<file path="src/rtl/cnt_pkg.sv">
// Shared constants and helpers for the modulo-N counter family.
// Holds direction constants, terminal-value/BCD conversion helpers and parameter legality rules.
package cnt_pkg;

    localparam logic UP = 1'b1;
    localparam logic DN = 1'b0;

    function automatic longint unsigned term_value(input longint unsigned modulus, input logic up);
        return (up == UP) ? modulus - 64'd1 : 64'd0;
    endfunction

    function automatic longint unsigned bcd_to_bin(input logic [63:0] bcd);
        longint unsigned acc;
        acc = 64'd0;
        for (int k = 15; k >= 0; k--) begin
            acc = acc * 64'd10 + 64'(bcd[4*k +: 4]);
        end
        return acc;
    endfunction

    function automatic logic [63:0] bin_to_bcd(input longint unsigned value);
        logic [63:0] res;
        longint unsigned rem;
        res = '0;
        rem = value;
        for (int k = 0; k < 16; k++) begin
            res[4*k +: 4] = 4'(rem % 64'd10);
            rem = rem / 64'd10;
        end
        return res;
    endfunction

    function automatic logic bcd_valid(input logic [63:0] bcd);
        logic ok;
        ok = 1'b1;
        for (int k = 0; k < 16; k++) begin
            if (bcd[4*k +: 4] > 4'd9) ok = 1'b0;
        end
        return ok;
    endfunction

    function automatic longint unsigned pow10(input int unsigned n);
        longint unsigned p;
        p = 64'd1;
        for (int unsigned k = 0; k < n; k++) p = p * 64'd10;
        return p;
    endfunction

    // BCD builds need whole digits; both builds cap width so 64-bit helpers never overflow.
    function automatic logic params_legal(input int unsigned width, input longint unsigned modulus,
                                          input logic is_bcd);
        if (modulus < 64'd2) return 1'b0;
        if (is_bcd) begin
            return (width % 4 == 0) && (width >= 4) && (width <= 60) && (modulus <= pow10(width / 4));
        end
        return (width >= 1) && (width <= 63) && (modulus <= (64'd1 << width));
    endfunction

endpackage

</file>
<file path="src/rtl/bcd_digit.sv">
// One decimal digit of a packed-BCD up/down counter.
// Steps by one when carry-in is set and reports decade carry/borrow plus digit validity.
module bcd_digit (
    input  logic [3:0] digit,
    input  logic       up,
    input  logic       cin,
    output logic [3:0] next_digit,
    output logic       cout,
    output logic       valid
);

    always_comb begin
        next_digit = digit;
        cout       = 1'b0;
        if (cin) begin
            if (up) begin
                if (digit >= 4'd9) begin
                    next_digit = 4'd0;
                    cout       = 1'b1;
                end else begin
                    next_digit = digit + 4'd1;
                end
            end else begin
                if (digit == 4'd0) begin
                    next_digit = 4'd9;
                    cout       = 1'b1;
                end else begin
                    next_digit = digit - 4'd1;
                end
            end
        end
    end

    assign valid = (digit <= 4'd9);

endmodule

</file>
<file path="src/rtl/mod_n_counter.sv">
// Parametrised modulo-N up/down counter with load, terminal count, wrap and range-error pulses.
// Define MOD_BCD_EN to count in packed BCD instead of binary.
module mod_n_counter
    import cnt_pkg::*;
#(
    parameter int unsigned     WIDTH   = 8,
    parameter longint unsigned MODULUS = 200
) (
    input  logic             Clk,
    input  logic             MR,
    input  logic             CE,
    input  logic             UpDn,
    input  logic             Load,
    input  logic [WIDTH-1:0] D,
    output logic [WIDTH-1:0] Q,
    output logic             C,
    output logic             Wrap,
    output logic             Err
);

`ifdef MOD_BCD_EN
    localparam logic IS_BCD = 1'b1;
    localparam logic [63:0] TOP_ENC = bin_to_bcd(term_value(MODULUS, UP));
    localparam logic [63:0] BOT_ENC = bin_to_bcd(term_value(MODULUS, DN));
`else
    localparam logic IS_BCD = 1'b0;
    localparam logic [63:0] TOP_ENC = 64'(term_value(MODULUS, UP));
    localparam logic [63:0] BOT_ENC = 64'(term_value(MODULUS, DN));
`endif
    localparam logic [WIDTH-1:0] TOP_VAL = TOP_ENC[WIDTH-1:0];
    localparam logic [WIDTH-1:0] BOT_VAL = BOT_ENC[WIDTH-1:0];

    if (!params_legal(WIDTH, MODULUS, IS_BCD)) begin : g_bad_params
        $error("mod_n_counter: illegal WIDTH/MODULUS combination");
    end

    logic [WIDTH-1:0] q_q, q_d;
    logic             wrap_q, wrap_d;
    logic             err_q, err_d;
    logic [WIDTH-1:0] q_step;
    logic [WIDTH-1:0] tv;
    logic             q_in_range;
    logic             d_in_range;

    assign tv = UpDn ? TOP_VAL : BOT_VAL;

`ifdef MOD_BCD_EN
    localparam int unsigned NDIG = WIDTH / 4;
    logic [NDIG:0]   carry;
    logic [NDIG-1:0] digit_ok;
    logic            carry_unused;

    // The low digit always steps; higher digits step only on a decade carry/borrow.
    assign carry[0]     = 1'b1;
    assign carry_unused = carry[NDIG];

    for (genvar g = 0; g < NDIG; g++) begin : g_digit
        bcd_digit u_digit (
            .digit      (q_q[4*g +: 4]),
            .up         (UpDn),
            .cin        (carry[g]),
            .next_digit (q_step[4*g +: 4]),
            .cout       (carry[g+1]),
            .valid      (digit_ok[g])
        );
    end

    assign q_in_range = (&digit_ok) && (bcd_to_bin(64'(q_q)) < MODULUS);
    assign d_in_range = bcd_valid(64'(D)) && (bcd_to_bin(64'(D)) < MODULUS);
`else
    assign q_step     = UpDn ? q_q + WIDTH'(1) : q_q - WIDTH'(1);
    assign q_in_range = (64'(q_q) < MODULUS);
    assign d_in_range = (64'(D) < MODULUS);
`endif

    // Load beats count; the terminal value is swapped for the opposite end to wrap modulo MODULUS.
    always_comb begin
        q_d    = q_q;
        wrap_d = 1'b0;
        err_d  = 1'b0;
        if (Load) begin
            if (d_in_range) begin
                q_d = D;
            end else begin
                q_d   = '0;
                err_d = 1'b1;
            end
        end else if (CE) begin
            if (!q_in_range) begin
                q_d = '0;
            end else if (q_q == tv) begin
                q_d    = UpDn ? BOT_VAL : TOP_VAL;
                wrap_d = 1'b1;
            end else begin
                q_d = q_step;
            end
        end
    end

    always_ff @(posedge Clk or posedge MR) begin
        if (MR) begin
            q_q    <= '0;
            wrap_q <= 1'b0;
            err_q  <= 1'b0;
        end else begin
            q_q    <= q_d;
            wrap_q <= wrap_d;
            err_q  <= err_d;
        end
    end

    assign Q    = q_q;
    assign C    = CE & (q_q == tv);
    assign Wrap = wrap_q;
    assign Err  = err_q;

endmodule

</file>
<file path="config.mk">
export PLATFORM = asap7
export DESIGN_NAME = mod_n_counter
export DESIGN_NICKNAME = d
export VERILOG_FILES = /design/src/rtl/cnt_pkg.sv /design/src/rtl/bcd_digit.sv /design/src/rtl/mod_n_counter.sv
export SDC_FILE = /design/constraint.sdc
export NUM_CORES = 1
export LEC_CHECK = 0
export ABC_CLOCK_PERIOD_IN_PS = 890
export BUFFER_PORTS_ARGS = -buffer_cell BUFx4_ASAP7_75t_R
export CORE_ASPECT_RATIO = 0.9
export CORE_MARGIN = 3
export CORE_UTILIZATION = 45
export CORNER = WC
export DETAILED_ROUTE_END_ITERATION = 6
export HOLD_SLACK_MARGIN = 3.0
export PLACE_DENSITY = 0.72
export SETUP_SLACK_MARGIN = 5.0
export SKIP_CTS_REPAIR_TIMING = 1
export SYNTH_ARGS = -nofsm -noshare
export SYNTH_HDL_FRONTEND = slang
export SYNTH_SLANG_ARGS = --single-unit
</file>
<file path="constraint.sdc">
# times in ps, capacitances in fF
create_clock -name Clk -period 890 [get_ports Clk]
set_input_delay 133.5 -clock Clk [delete_from_list [all_inputs] [get_ports Clk]]
set_output_delay 133.5 -clock Clk [all_outputs]
set_load 0.5 [all_outputs]
</file>
<file path="asap7_excerpts/config.mk">
# From asap7/config.mk (excerpt)
# A value set with ?= is a default, which the design's own settings replace.
export DONT_USE_CELLS          = *x1p*_ASAP7* *xp*_ASAP7*
export DONT_USE_CELLS          += SDF* ICG*
export IO_PLACER_H             ?= M4
export IO_PLACER_V             ?= M5
export MIN_ROUTING_LAYER       ?= M2
export MIN_CLK_ROUTING_LAYER   ?= M4
export MAX_ROUTING_LAYER       ?= M7
</file>
<file path="asap7_excerpts/tech.lef">
# From asap7/lef/asap7_tech_1x_201209.lef (excerpt)
LAYER M2
  TYPE ROUTING ;
  DIRECTION HORIZONTAL ;
  WIDTH 0.018 ;
  PITCH 0.045 0.036 ;
END M2
LAYER M3
  TYPE ROUTING ;
  DIRECTION VERTICAL ;
  PITCH 0.036 ;
  WIDTH 0.018 ;
END M3
LAYER M4
  TYPE ROUTING ;
  DIRECTION HORIZONTAL ;
  PITCH 0.048 ;
  WIDTH 0.024 ;
END M4
LAYER M5
  TYPE ROUTING ;
  DIRECTION VERTICAL ;
  PITCH 0.048 ;
  WIDTH 0.024 ;
END M5
LAYER M6
  TYPE ROUTING ;
  DIRECTION HORIZONTAL ;
  PITCH 0.064 ;
  WIDTH 0.032 ;
END M6
LAYER M7
  TYPE ROUTING ;
  DIRECTION VERTICAL ;
  PITCH 0.064 ;
  WIDTH 0.032 ;
  TYPE ROUTING ;
  DIRECTION VERTICAL ;
END M7
# From asap7/lef/asap7sc7p5t_28_R_1x_220121a.lef (excerpt)
SITE asap7sc7p5t
  CLASS CORE ;
  SIZE 0.054 BY 0.270 ;
END asap7sc7p5t
</file>
<file path="asap7_excerpts/setRC.tcl">
# From asap7/setRC.tcl (excerpt)
# Resistance in kohm and capacitance in fF, per um of wire. Final timing uses extracted values instead.
set_layer_rc -layer M2 -resistance 4.62311E-02 -capacitance 1.84542E-01
set_layer_rc -layer M3 -resistance 3.63251E-02 -capacitance 1.53955E-01
set_layer_rc -layer M4 -resistance 2.03083E-02 -capacitance 1.89434E-01
set_layer_rc -layer M5 -resistance 1.93005E-02 -capacitance 1.71593E-01
set_layer_rc -layer M6 -resistance 1.18619E-02 -capacitance 1.76146E-01
set_layer_rc -layer M7 -resistance 1.25311E-02 -capacitance 1.47030E-01
set_wire_rc -signal -resistance 3.23151E-02 -capacitance 1.73323E-01
set_wire_rc -clock -resistance 5.13971E-02 -capacitance 1.44549E-01
</file>
<file path="asap7_excerpts/cells.lib">
/* Excerpt of the cell library that the flow read, with its values unchanged. Cells: for some kinds
   of gate, the type with the most instances after synthesis (run 1). Some cells of the worst setup
   path after synthesis (run 1) are included. Delay tables are given for some arcs of that path, cut
   to the rows and columns near its slews and loads. Where several tables fit an arc's edges, the
   slowest sets its delay; tables that set no delay on this path are left out. The other tables are
   samples, cut to their first index points. Units and nominal conditions, the same in each file,
   are given once. Other cells, attributes and tables are omitted. */
/* asap7/lib/NLDM/asap7sc7p5t_AO_RVT_SS_nldm_211120.lib.gz */
library (asap7sc7p5t_AO_RVT_SS_nldm_211120) {
  delay_model : table_lookup;
  capacitive_load_unit (1,ff);
  leakage_power_unit : "1pW";
  time_unit : "1ps";
  voltage_unit : "1V";
  nom_temperature : 100;
  nom_voltage : 0.63;
  operating_conditions (PVT_0P63V_100C) {
    process : 1;
    temperature : 100;
    voltage : 0.63;
  }
  lu_table_template (delay_template_7x7_x1) {
    variable_1 : input_net_transition;
    variable_2 : total_output_net_capacitance;
  }
  cell (AO21x1_ASAP7_75t_R) {
    area : 0.08748;
    leakage_power () {
      value : 1595.57;
    }
    pin (Y) {
      direction : output;
      function : "(A1 * A2) + (B)";
    }
    pin (A1) {
      direction : input;
      capacitance : 0.514506;
    }
    pin (A2) {
      direction : input;
      capacitance : 0.528252;
    }
    pin (B) {
      direction : input;
      capacitance : 0.529141;
    }
  }
  cell (AO221x1_ASAP7_75t_R) {
    area : 0.1458;
    pin (Y) {
      direction : output;
      function : "(A1 * A2) + (B1 * B2) + (C)";
      timing () {
        related_pin : "B2";
        timing_sense : positive_unate;
        timing_type : combinational;
        when : "(A1 * !A2 * B1 * !C)";
        cell_rise (delay_template_7x7_x1) {
          index_1 ("10, 20");
          index_2 ("0.72, 1.44");
          values ( \
            "34.6138, 40.4949", \
            "37.059, 42.929" \
          );
        }
      }
    }
    pin (A1) {
      direction : input;
      capacitance : 0.437155;
    }
    pin (A2) {
      direction : input;
      capacitance : 0.404668;
    }
    pin (B1) {
      direction : input;
      capacitance : 0.483656;
    }
    pin (B2) {
      direction : input;
      capacitance : 0.451061;
    }
    pin (C) {
      direction : input;
      capacitance : 0.447895;
    }
  }
}
/* asap7/lib/NLDM/asap7sc7p5t_INVBUF_RVT_SS_nldm_220122.lib.gz */
library (asap7sc7p5t_INVBUF_RVT_SS_nldm_211120) {
  lu_table_template (delay_template_7x7_x1) {
    variable_1 : input_net_transition;
    variable_2 : total_output_net_capacitance;
  }
  cell (INVx1_ASAP7_75t_R) {
    area : 0.04374;
    leakage_power () {
      value : 707.158;
    }
    pin (Y) {
      direction : output;
      function : "!A";
      timing () {
        related_pin : "A";
        timing_sense : negative_unate;
        timing_type : combinational;
        cell_fall (delay_template_7x7_x1) {
          index_1 ("20, 40, 80");
          index_2 ("2.88, 5.76");
          values ( \
            "24.2587, 38.2193", \
            "31.9242, 45.8725", \
            "44.0278, 61.344" \
          );
        }
      }
    }
    pin (A) {
      direction : input;
      capacitance : 0.578766;
    }
  }
}
/* asap7/lib/NLDM/asap7sc7p5t_OA_RVT_SS_nldm_211120.lib.gz */
library (asap7sc7p5t_OA_RVT_SS_nldm_211120) {
  lu_table_template (delay_template_7x7_x1) {
    variable_1 : input_net_transition;
    variable_2 : total_output_net_capacitance;
  }
  cell (OA21x2_ASAP7_75t_R) {
    area : 0.10206;
    leakage_power () {
      value : 2495.68;
    }
    pin (Y) {
      direction : output;
      function : "(A1 * B) + (A2 * B)";
      timing () {
        related_pin : "B";
        timing_sense : positive_unate;
        timing_type : combinational;
        when : "(A1 * !A2)";
        cell_rise (delay_template_7x7_x1) {
          index_1 ("5, 10, 20, 40");
          index_2 ("1.44, 2.88");
          values ( \
            "31.3748, 37.1879", \
            "32.7354, 38.5181", \
            "35.238, 41.0318", \
            "40.1875, 45.9779" \
          );
        }
      }
    }
    pin (A1) {
      direction : input;
      capacitance : 0.513005;
    }
    pin (A2) {
      direction : input;
      capacitance : 0.542924;
    }
    pin (B) {
      direction : input;
      capacitance : 0.531608;
    }
  }
}
/* asap7/lib/NLDM/asap7sc7p5t_SEQ_RVT_SS_nldm_220123.lib */
library (asap7sc7p5t_SEQ_RVT_SS_nldm_220123) {
  lu_table_template (delay_template_7x7) {
    variable_1 : input_net_transition;
    variable_2 : total_output_net_capacitance;
  }
  power_lut_template (passive_power_template_7x1) {
    variable_1 : input_transition_time;
  }
  cell (DFFASRHQNx1_ASAP7_75t_R) {
    area : 0.37908;
    leakage_power () {
      value : 4004.39;
    }
    pin (QN) {
      direction : output;
      function : "IQN";
      timing () {
        related_pin : "CLK";
        timing_sense : non_unate;
        timing_type : rising_edge;
        cell_fall (delay_template_7x7) {
          index_1 ("5, 10");
          index_2 ("1.44, 2.88, 5.76");
          values ( \
            "89.6984, 103.894, 124.444", \
            "91.5516, 105.75, 126.286" \
          );
        }
      }
    }
    pin (CLK) {
      direction : input;
      capacitance : 0.433982;
      internal_power () {
        when : "(!D * !RESETN * !SETN * !QN)";
        rise_power (passive_power_template_7x1) {
          index_1 ("5, 10");
          values ( \
            "0.212268, 0.210696" \
          );
        }
      }
    }
    pin (D) {
      direction : input;
      capacitance : 0.527811;
    }
    pin (RESETN) {
      direction : input;
      capacitance : 0.704025;
    }
    pin (SETN) {
      direction : input;
      capacitance : 1.02641;
    }
    ff (IQN,IQNN) {
      clear : "!SETN";
      clocked_on : "CLK";
      next_state : "!D";
      preset : "!RESETN";
    }
  }
}
/* asap7/lib/NLDM/asap7sc7p5t_SIMPLE_RVT_SS_nldm_211120.lib.gz */
library (asap7sc7p5t_SIMPLE_RVT_SS_nldm_211120) {
  lu_table_template (delay_template_7x7_x1) {
    variable_1 : input_net_transition;
    variable_2 : total_output_net_capacitance;
  }
  cell (AND2x2_ASAP7_75t_R) {
    area : 0.08748;
    pin (Y) {
      direction : output;
      function : "(A * B)";
      timing () {
        related_pin : "A";
        timing_sense : positive_unate;
        timing_type : combinational;
        cell_fall (delay_template_7x7_x1) {
          index_1 ("20, 40");
          index_2 ("1.44, 2.88");
          values ( \
            "34.9035, 39.6551", \
            "42.3114, 47.0452" \
          );
        }
      }
    }
    pin (A) {
      direction : input;
      capacitance : 0.447496;
    }
    pin (B) {
      direction : input;
      capacitance : 0.490388;
    }
  }
  cell (AND3x1_ASAP7_75t_R) {
    area : 0.08748;
    leakage_power () {
      value : 1507.8;
    }
    pin (Y) {
      direction : output;
      function : "(A * B * C)";
    }
    pin (A) {
      direction : input;
      capacitance : 0.548668;
    }
    pin (B) {
      direction : input;
      capacitance : 0.511133;
    }
    pin (C) {
      direction : input;
      capacitance : 0.510343;
    }
  }
  cell (XNOR2x2_ASAP7_75t_R) {
    area : 0.16038;
    pin (Y) {
      direction : output;
      function : "(A * B) + (!A * !B)";
      timing () {
        related_pin : "B";
        timing_sense : negative_unate;
        timing_type : combinational;
        when : "!A";
        cell_rise (delay_template_7x7_x1) {
          index_1 ("10, 20");
          index_2 ("1.44, 2.88");
          values ( \
            "43.8185, 49.056", \
            "46.7809, 52.0103" \
          );
        }
      }
    }
    pin (A) {
      direction : input;
      capacitance : 0.902191;
    }
    pin (B) {
      direction : input;
      capacitance : 0.858791;
    }
  }
}
</file>
# --- After elaboration in Yosys (flattened, before gate mapping) ---
# Cells that the tools add are included.
word_totals:
  input_bits: 13
  elab_cells: 24
  regBits: 10
  output_inout_bits: 11
classes:
  bitwise: 1
  order_cmp: 2
  reduce_logical: 1
  n_eq_ne: 1
  mux: 14
  add_sub_neg: 2
ops:
  columns: ["op", "n"]
  rows:
  - ["$mux 8", 8]
  - ["$lt 8x8->1 const B", 2]
  - ["$add 8x1->8 const B", 1]
  - ["$eq 8x8->1", 1]
  - ["$sub 8x1->8 const B", 1]
  - ["$mux 1", 6]
  - ["$reduce_bool 2->1", 1]
  - ["$and 1x1->1", 1]

# --- Longest topological paths before layout ---
# Gate-level depths: netlist (run 1).
logic_depth:
  ltp_word: 6
  ltp_mapped: 7
  ltp_nobuf: 7

# --- Worst setup path after synthesis (run 1) ---
# No wires, ideal clock.
synth_path:
  path_kind: "register -> register"
  start: "reg q_q[1] (netlist: Q[1])"
  end: "reg q_q[4] (netlist: Q[4])"
  path_slack_ps: 423.0
  path_buffers: 0
  period_less_slack_ps: 467.0
  setup_ps: 34.1
  path_stages_with_launch: 8
  arrival_ps: 433.0
  required_time_ps: 855.9
  path_cell_list: "DFFASRHQNx1 FAx1 INVx1 OR4x2 AND2x2 XNOR2x2 AO221x1 OA21x2"
synth_between:
  elab_chain_cells: 6
  elab_cells_between_ends: 9
  classes_between: "2 x add/sub; 1 x order compare; 1 x eq/ne; 5 x mux"
synth_lines:
  columns: ["item", "line_no", "source"]
  rows:
  - ["start, declared", "mod_n_counter.sv:37", "logic [WIDTH-1:0] q_q, q_d;"]
  - ["start signal, assigned", "mod_n_counter.sv:106", "q_q <= q_d;"]
  - ["$sub 8x1->8 or $add 8x1->8 (tied branches)", "mod_n_counter.sv:71", "assign q_step = UpDn ? q_q + WIDTH'(1) : q_q - WIDTH'(1);"]
  - ["$mux 8", "mod_n_counter.sv:71", null]
  - ["$mux 8", "mod_n_counter.sv:91", "end else if (q_q == tv) begin"]
  - ["$mux 8 *", "mod_n_counter.sv:89", "if (!q_in_range) begin"]
  - ["$mux 8 *", "mod_n_counter.sv:88", "end else if (CE) begin"]
  - ["$mux 8 *", "mod_n_counter.sv:81", "if (Load) begin"]
# Mark *: on every way between the ends. The rest lies on a longest branch, timed or not. The select of a mux whose other input is x is not followed.
# A chain may end at the register's enable or synchronous reset.

# --- Worst setup path in the final report (run 1) ---
layout_path:
  start: "in UpDn"
  end: "out C"
layout_between:
  elab_chain_cells: 3
layout_lines:
  columns: ["item", "line_no", "source"]
  rows:
  - ["start, declared", "mod_n_counter.sv:12", "input logic UpDn,"]
  - ["$mux 8", "mod_n_counter.sv:45", "assign tv = UpDn ? TOP_VAL : BOT_VAL;"]
  - ["$eq 8x8->1", "mod_n_counter.sv:113", "assign C = CE & (q_q == tv);"]
  - ["$and 1x1->1", "mod_n_counter.sv:113", null]
  - ["end, declared", "mod_n_counter.sv:16", "output logic C,"]
# Every way passes these cells.

# --- Use of the excerpt's cells after synthesis (run 1) ---
synth_cells_by_type:
  columns: ["cell_type", "n", "total_area_um2"]
  rows:
  - ["INVx1", 11, 0.481]
  - ["DFFASRHQNx1", 10, 3.791]
  - ["AND3x1", 8, 0.700]
  - ["OA21x2", 7, 0.714]
  - ["AND2x2", 6, 0.525]
  - ["AO21x1", 6, 0.525]
  - ["AO221x1", 5, 0.729]
  - ["XNOR2x2", 4, 0.642]
  - ["types not in the excerpt (24)", 44, 4.855]
  - ["total", 101, 12.962]

# --- Worst setup path after synthesis (run 1), arc by arc ---
# No wires, ideal clock.
synth_launch:
  path_kind: "register -> register"
  launch_clock_arrival_ps: 0.0
synth_path_arcs:
  columns: ["cell_type", "arc", "edge_in_out", "input_transition_ps", "output_load_fF", "cell_delay_ps", "out_arrival_ps"]
  rows:
  - ["DFFASRHQNx1", "CLK->QN", "rise->fall", 0.0, 5.28, 119.2, 119.2]
  - ["FAx1", "B->CON", "fall->rise", 82.5, 1.09, 58.7, 177.9]
  - ["INVx1", "A->Y", "rise->fall", 76.4, 2.89, 43.0, 220.9]
  - ["OR4x2", "D->Y", "fall->fall", 46.3, 0.44, 72.4, 293.3]
  - ["AND2x2", "A->Y", "fall->fall", 22.4, 0.77, 33.6, 326.9]
  - ["XNOR2x2", "B->Y", "fall->rise", 12.4, 0.45, 40.9, 367.8]
  - ["AO221x1", "B2->Y", "rise->rise", 13.2, 0.53, 33.9, 401.7]
  - ["OA21x2", "B->Y", "rise->rise", 19.0, 0.53, 31.3, 433.0]
synth_capture:
  arrival_ps: 433.0
  required_time_ps: 855.9
  path_slack_ps: 423.0

==> results of run 1 <==
worst max path at each step:
stage	endpoint	slack, ps	cells past startpoint
floorplan	Q[4]	423	7
global placement	C	339	6
detailed placement	C	330	6
CTS	C	331	6
global route	C	323	6
finish	C	329	6
per-stage QoR:
stage | std cells | total power [mW]
final | 168 | 0.05003
after global routing | 168 | 0.05208
after CTS | 168 | 0.05045
after detailed placement | 164 | 0.04101
after global placement | 164 | 0.04091
after floorplan | 110 | 0.03465
area by class of cell:
cell class	instances	area [um2]	share of cell area
multi-input cells	73	8.179	0.4870
flip-flops and latches	10	3.791	0.2257
repair buffers	23	2.347	0.1398
well taps	34	0.9914	0.05903
inverters	14	0.6561	0.03906
tie cells	10	0.4374	0.02604
clock buffers	4	0.3937	0.02344
critical path: stages:
cell	delay (ps)
BUFx4	50
INVx1	48
AND5x1	69
OA211x2	56
AND2x2	37
BUFx4	32
flip-flops by register name (all words and copies together), names as in the netlist:
| name | flops |
|---|---|
| Err | 1 |
| Q | 8 |
| Wrap | 1 |
routing by layer:
metal  global-route usage  wire (um)  vias to the layer above
M1                      -          -                      418
M2                0.05733        109                      579
M4                0.01907         48                       14
M3                0.05621        147                       71
M7                      0          0                        -
M5                0.01213         16                        0
M6                      0          0                        0
power breakdown:
part           internal (mW)  total (mW)  switching (mW)
Clock                0.00562     0.00941         0.00378
Combinational         0.0152      0.0253         0.00990
Sequential            0.0112      0.0154         0.00416
cell usage in the layout, fill, tap and decap left out, types with 3 or more instances in the layout:
| master | n |
|---|---|
| BUFx4 | 23 |
| INVx1 | 11 |
| DFFASRHQNx1 | 10 |
| TIEHIx1 | 10 |
| AND3x1 | 8 |
| OA21x2 | 7 |
| AND2x2 | 6 |
| AO21x1 | 6 |
| NOR2x1 | 5 |
| AO221x1 | 5 |
| OR2x2 | 4 |
| XNOR2x2 | 4 |
| INVx2 | 3 |
| AO22x1 | 3 |
| OR4x1 | 3 |
| BUFx2 | 3 |
cell families after synthesis:
group	after synthesis
other	1
AO/OA/AOI/OAI	29
AND/OR/NAND/NOR	37
adder cells (fa/ha/maj)	1
flip-flops	10
XOR/XNOR	6
buffers and inverters	17
==> results by group, run 1 <==
Status
  • Status: completed

Place
  • Pre-CTS setup slack: 330.0 ps
  • DP HPWL: 269.3 um
  • RD Place Congestion: 0.4983
  • IO buf count: 23
  • Cell Area, Placed: 16.40 um2

Power and ir drop
  • PwrDens: 2979 nW/um2
  • Maximum vdd drop: 1.600 mV
  • Pleak: 166.5 nW

Setup path
  • Reg-to-Reg End: Q[4]
  • Nature of the critical path endpoint: output port
  • CP max FO: 13
  • Critical path arrival: 427 ps
  • R2R depth: 7
  • R2R Path Start: Q[0]
  • CP Class: in2out
  • Critical Path RT: 757 ps
  • R2r setup slk: 394 ps
  • Critical Path Start: UpDn
  • Worst Setup Start Kind: input pin

Logic synthesis
  • Largest family of logic cells by synthesized area: compound AO/OA/AOI/OAI gates
  • Mapped Area: 12.96 um2
  • Register area share after synthesis: 0.2925
  • Compound-Gate Fraction of Synth Area: 0.2767
  • Most frequent cell after synthesis: INVx1
  • Commonest cells in the netlist: INVx1, DFFASRHQNx1, AND3x1
  • Yosys warns: 1
  • Fraction of registers with async set/reset: 1.000
  • Yosys reg bits: 10
  • Post-synthesis xor/xnor area fraction: 0.07424
  • Post-synthesis simple-gate area fraction: 0.2643
  • Adder-Cell Fraction of Synth Area: 0.01575
  • Post-synth top flop: DFFASRHQNx1
  • Cells after Synth: 101
  • Top cells by area, synth: DFFASRHQNx1, AO221x1, OA21x2
  • Yosys top cell by area: DFFASRHQNx1
  • Netlist cell types: 32
  • Synth Area per Inst: 0.1283 um2
  • Share of the synthesized area in the top cell type: 0.2925

STA
  • Highest Clock Rate: 1.784 GHz
  • Slew margin rel.: 0.5797
  • Slew Limit Fails: 0
  • Period utilization: 0.6299
  • Min Hold Slack: 104.7 ps
  • Final setup fails: 0
  • Period minus WS final: 560.6 ps
  • Worst setup margin: 329.4 ps
  • Final Hold Fails: 0
  • Worst-Margin Slew: 134.5 ps
  • Unrepaired setup endpoints after global routing: no
  • Fin Setup TNS: 0 ps
  • Fin Clk Skew: 5.025 ps

CTS
  • TritonCTS buffer count: 3
  • Worst-Skew Late Latency: 60 ps
  • CTS tree: built
  • Worst-path clk slew: 30 ps
  • CTS sink count: 10
  • H-tree depth: 1
  • Root Driver: BUFx2
  • CTS max path bufs: 2

Route
  • Drt total wl: 321 um
  • DRC: 0
  • Vias: 1,082
  • Antenna Violating Nets Remaining: 0
  • DR iter-0 viols: 29
  • Vias/cell: 6.440
  • DR pass1 iterations: 4
  • WL/cell: 1.911 um

Worst hold path
  • Hold/Removal Path Class: reg2reg
  • Worst Min Path Start: Q[7]
  • Hold Path Cell Cnt: 1
  • Hold EP: Q[7]

Finish
  • Share of cells above drive strength 1: 0.4328
  • Ant. Diodes: 0
  • Synthesis-to-layout area growth: 29.58%
  • Fillers: 156
  • Post-layout instance area: 16.80 um2
  • Nets: 149
  • Fin util: 0.6516

Die
  • Die Ht: 11.09 um
  • Initial core utilization: 0.5029
  • Site Rows: 17
  • IO Count: 24
  • Die Area: 129.3 um2
  • Floorplan core area: 25.78 um2
  • Die width: 11.66 um

Global routing
  • GRT Total Usage: 0.02959
  • First-pass GRT wire length: 483 um
  • Vias in the first global route: 1,015
  • Total congestion overflow: 0
  • Largest net degree at the start of global routing: 14

Run
  • Max Cap Viol: 0
Power figures use the tool's default switching activity.
==> inputs of run 2 (changes only) <==
Settings changed: ABC_CLOCK_PERIOD_IN_PS 890 to 565.
Clock period 890 ps to 565 ps, I/O delays scaled along.
==> run 2 against run 1 <==
Effect of this change: global-route usage about the same; clock skew fell by 0.15 ps; wire length increased by 2.8%; die area unchanged; critical path depth shrank 2; sequential cell count is the same; largest power group unchanged; setup slack got worse by 260 ps; non-clock buffer count did not move; final cell count unchanged; sequential power grew 56%; via count did not move.
==> results by group, run 2 (synthesis results as in run 1) <==
Status
  • Status: completed

Global routing
  • First-pass GRT wire length: 499 um
  • GRT Total Usage: 0.03007
  • Total congestion overflow: 0
  • Largest net degree at the start of global routing: 14
  • Vias in the first global route: 1,001

Setup path
  • Critical Path Start: Q[2]
  • CP Class: reg2out
  • Reg-to-Reg End: Q[4]
  • Slowest stage cell, crit path: DFFASRHQNx1
  • Crit path depth: 4
  • Buf+Inv Stages, Crit Path: 1
  • Critical Path RT: 480 ps
  • R2r setup slk: 69 ps
  • Worst-path cell chain: XOR2x2 > OA211x2 > AND2x2 > BUFx4
  • Worst Setup Start Kind: register
  • Delay-heaviest family, CP: flip-flops
  • CP max FO: 8
  • R2R Path Start: Q[1]
  • Nature of the critical path endpoint: output port
  • CP endpoint: C
  • R2R depth: 7
  • Slowest stage delay, CP: 141 ps
  • Critical path arrival: 413 ps

Place
  • Cell Area, Placed: 16.40 um2
  • RD Place Congestion: 0.5070
  • DP HPWL: 271.7 um
  • IO buf count: 23

Finish
  • Synthesis-to-layout area growth: 29.58%
  • Most frequent cells in the layout: BUFx4, INVx1, DFFASRHQNx1, TIEHIx1, AND3x1
  • Ant. Diodes: 0
  • Share of cells above drive strength 1: 0.4328
  • Commonest non-fill, non-tap cell in the layout: BUFx4
  • Largest register FFs: 8
  • Post-layout instance area: 16.80 um2
  • Nets: 149

STA
  • Worst-Margin Slew: 139.2 ps
  • Unrepaired setup endpoints after global routing: no
  • Highest Clock Rate: 2.011 GHz
  • Slew Limit Fails: 0
  • Fin Clk Skew: 4.878 ps
  • Fin Setup TNS: 0 ps
  • Period utilization: 0.8802
  • Final setup fails: 0
  • Slew margin rel.: 0.5650
  • Final Hold Fails: 0
  • Period minus WS final: 497.3 ps

Power and ir drop
  • Pleak: 166.5 nW
  • Maximum vdd drop: 2.701 mV
  • PwrDens: 4701 nW/um2

Die
  • Die Ht: 11.09 um
  • Initial core utilization: 0.5029
  • Site Rows: 17
  • Die width: 11.66 um
  • Floorplan core area: 25.78 um2
  • IO Count: 24
  • Die Area: 129.3 um2

CTS
  • CTS max path bufs: 2
  • Worst-path clk slew: 35 ps
  • Root Driver: BUFx2
  • CTS sink count: 10
  • H-tree depth: 1
  • Worst-Skew Late Latency: 60 ps
  • TritonCTS buffer count: 3
  • CTS tree: built

Route
  • M3 wire len: 142 um
  • Antenna Violating Nets Remaining: 0
  • DR iter-0 viols: 21
  • WL/cell: 1.964 um
  • DRC: 0
  • DRT M2 WL: 121 um
  • Highest metal used: M5
  • Drt total wl: 330 um
  • Vias/cell: 6.440
  • DR pass1 iterations: 3
  • Routed wl M4: 44 um
  • Vias: 1,082

Run
  • Max Cap Viol: 0

Worst hold path
  • Hold/Removal Path Class: in2reg
run 2: cell counts in the layout (fill, tap and decap cells not counted):
No cell type changed its count.
run 2: how the worst min path moves through the flow:
stage               from   end  cells past startpoint
floorplan             CE  Wrap                      1
CTS                   CE  Wrap                      2
detailed placement  Q[7]  Q[7]                      1
global placement    Q[7]  Q[7]                      1
global route          CE  Wrap                      2
finish                CE  Wrap                      2
run 2: cell type report:
class	count	area [um2]
Fill cell	152	8.981
Multi-Input combinational cell	73	8.179
Sequential cell	10	3.791
Tap cell	34	0.9914
Timing Repair Buffer	23	2.347
Clock buffer	4	0.3937
Tie cell	10	0.4374
Inverter	14	0.6561
run 2: power breakdown:
group          switching [mW]  total, mW  internal (mW)
Clock                 0.00614     0.0150        0.00887
Sequential            0.00639     0.0240         0.0176
Combinational          0.0158     0.0399         0.0240
run 2: layer usage:
metal  GRT usage  vias to the layer above
M6             0                        0
M1             -                      418
M2       0.06238                      588
M5       0.01275                        0
M7             0                        -
M3       0.05250                       66
M4       0.02030                       10
run 2: stage by stage:
| stage | hold WS [ps] | std cells | worst slack [ps] | util | power [mW] |
|---|---|---|---|---|---|
| 2_1_floorplan | 85.37 | 110 | 97.97 | - | 0.05451 |
| 3_5_place_dp | 108.3 | 164 | 78.49 | 0.6363 | 0.06446 |
| 4_1_cts | 58.47 | 168 | 68.63 | 0.6516 | 0.07929 |
| 6_report | 57.49 | 168 | 67.70 | 0.6516 | 0.07896 |
| 5_1_grt | 55.86 | 168 | 56.92 | 0.6516 | 0.08224 |
| 3_3_place_gp | 108.1 | 164 | 88.78 | 0.6363 | 0.06425 |
run 2: worst register-to-register path, delay by kind of cell (launching register included):
kind                       cells  stage delay, ps
DFF                            1             135
and+or+nand+nor                2             109
adders and majority gates      1              67
AOI/OAI and AO/OA              2              66
buffers and inverters          1              47
xor gates and xnor gates       1              42
==> inputs of run 3 (changes only) <==
Settings changed: CELL_PAD_IN_SITES_DETAIL_PLACEMENT from default to 1, CELL_PAD_IN_SITES_GLOBAL_PLACEMENT from default to 2, CORE_UTILIZATION 45 to 34, PLACE_DENSITY 0.72 to 0.82.
==> run 3 against run 2 <==
Effect of this change: power fell by 5.5%; register-to-register slack gained 9 ps; combinational power rose by 3%; largest power group unchanged.
==> results by group, run 3 (synthesis results as in run 1) <==
CTS
  • CTS max path bufs: 2
  • H-tree depth: 1
  • CTS sink count: 10
  • Worst-Skew Late Latency: 59 ps
  • CTS tree: built
  • Worst-path clk slew: 28 ps
  • Root Driver: BUFx2
  • TritonCTS buffer count: 3

Setup path
  • Reg-to-Reg End: Q[4]
  • R2R Path Start: Q[1]
  • Worst Setup Start Kind: register
  • Critical Path RT: 480 ps
  • R2r setup slk: 78 ps
  • Critical path arrival: 411 ps
  • CP Class: reg2out
  • R2R depth: 7
  • Nature of the critical path endpoint: output port
  • CP max FO: 7

Finish
  • Commonest non-fill, non-tap cell in the layout: BUFx4
  • Non-Filler Instances: 174
  • Largest register FFs: 8
  • Share of cells above drive strength 1: 0.4328
  • Most frequent cells in the layout: BUFx4, INVx1, DFFASRHQNx1, TIEHIx1, AND3x1
  • Ant. Diodes: 0
  • Nets: 150
  • Synthesis-to-layout area growth: 30.14%

STA
  • Slew margin rel.: 0.5747
  • Worst-Margin Slew: 136.1 ps
  • Fin Clk Skew: 3.752 ps
  • Final Hold Fails: 0
  • Fin Setup TNS: 0 ps
  • Period utilization: 0.8771
  • Period minus WS final: 495.5 ps
  • Slew Limit Fails: 0
  • Final setup fails: 0
  • Highest Clock Rate: 2.018 GHz
  • Unrepaired setup endpoints after global routing: no

Die
  • IO Count: 24
  • Initial core utilization: 0.3704
  • Die Area: 148.3 um2
  • Die Ht: 11.86 um
  • Die width: 12.51 um
  • Site Rows: 20
  • Floorplan core area: 34.99 um2

Route
  • Routed wl M4: 47 um
  • Vias: 1,094
  • DRC: 0
  • WL/cell: 2.069 um
  • Drt total wl: 360 um
  • Vias/cell: 6.287
  • DRT M2 WL: 123 um
  • DR iter-0 viols: 39
  • Antenna Violating Nets Remaining: 0
  • M3 wire len: 162 um
  • DR pass1 iterations: 3

Place
  • RD Place Congestion: 0.4884
  • IO buf count: 23
  • DP HPWL: 300.9 um
  • Post-Place Cells: 171

Worst hold path
  • Hold EP: Wrap
  • Worst Min Path Start: CE
  • Hold/Removal Path Class: in2reg
  • Hold Path Cell Cnt: 2

Run
  • Max Cap Viol: 0

Global routing
  • Total congestion overflow: 0
  • Vias in the first global route: 1,079
  • Largest net degree at the start of global routing: 14
  • GRT Total Usage: 0.02990
  • First-pass GRT wire length: 540 um

Power and ir drop
  • Pleak: 164.2 nW
  • PwrDens: 4424 nW/um2
  • Maximum vdd drop: 0.8262 mV

Status
  • Status: completed
[run 3: changes by cell type in the layout (fill, tap and decap cells not counted)]
cell,previous run,this run
BUFx8,1,0
BUFx2,3,4
[run 3: worst max-delay path by stage]
stage                     start   end  cells after the start
after floorplan            Q[1]  Q[4]                      7
after global placement     Q[1]  Q[4]                      7
after detailed placement   Q[1]  Q[4]                      7
after CTS                  Q[6]     C                      5
after global routing       Q[6]     C                      5
final                      Q[6]     C                      5
[run 3: layout make-up]
class | count | area, um2
flip-flops and latches | 10 | 3.791
fillers | 252 | 18.12
tie cells | 10 | 0.4374
repair buffers | 24 | 2.420
clock buffers | 3 | 0.2187
inverters | 14 | 0.6561
well taps | 40 | 1.166
multi-input cells | 73 | 8.179
[run 3: worst max-delay path, cell delays in order, from the launching register on]
cell and delay (ps):
DFFASRHQNx1 127, NOR2x1 49, AND3x1 36, OA211x2 62
AND2x2 39, BUFx4 38
[run 3: power breakdown]
group	internal, mW	total, mW	switching (mW)
clock	0.00425	0.00974	0.00549
sequential	0.0176	0.0240	0.00636
combinational	0.0243	0.0409	0.0164
total	0.0462	0.0746	0.0283
[run 3: stage by stage]
step	total power [mW]	setup slack, ps	hold slack [ps]	util	cell area, um2
after detailed placement	0.06563	80.05	108.3	0.4758	16.65
after global placement	0.06529	88.64	110.9	0.4758	16.65
after global routing	0.07828	51.04	56.59	0.4821	16.87
final	0.07463	69.46	61.05	0.4821	16.87
after CTS	0.07547	65.23	59.15	0.4821	16.87
after floorplan	0.05451	97.97	85.37	-	13.36
[run 3: per-layer routing]
metal | vias up | part of all wire | GRT usage
M1 | 419 | - | -
M2 | 601 | 0.34 | 0.05656
M3 | 60 | 0.45 | 0.05458
M4 | 14 | 0.13 | 0.02331
M5 | 0 | 0.075 | 0.01328
M6 | 0 | 0 | 0
M7 | - | 0 | 0
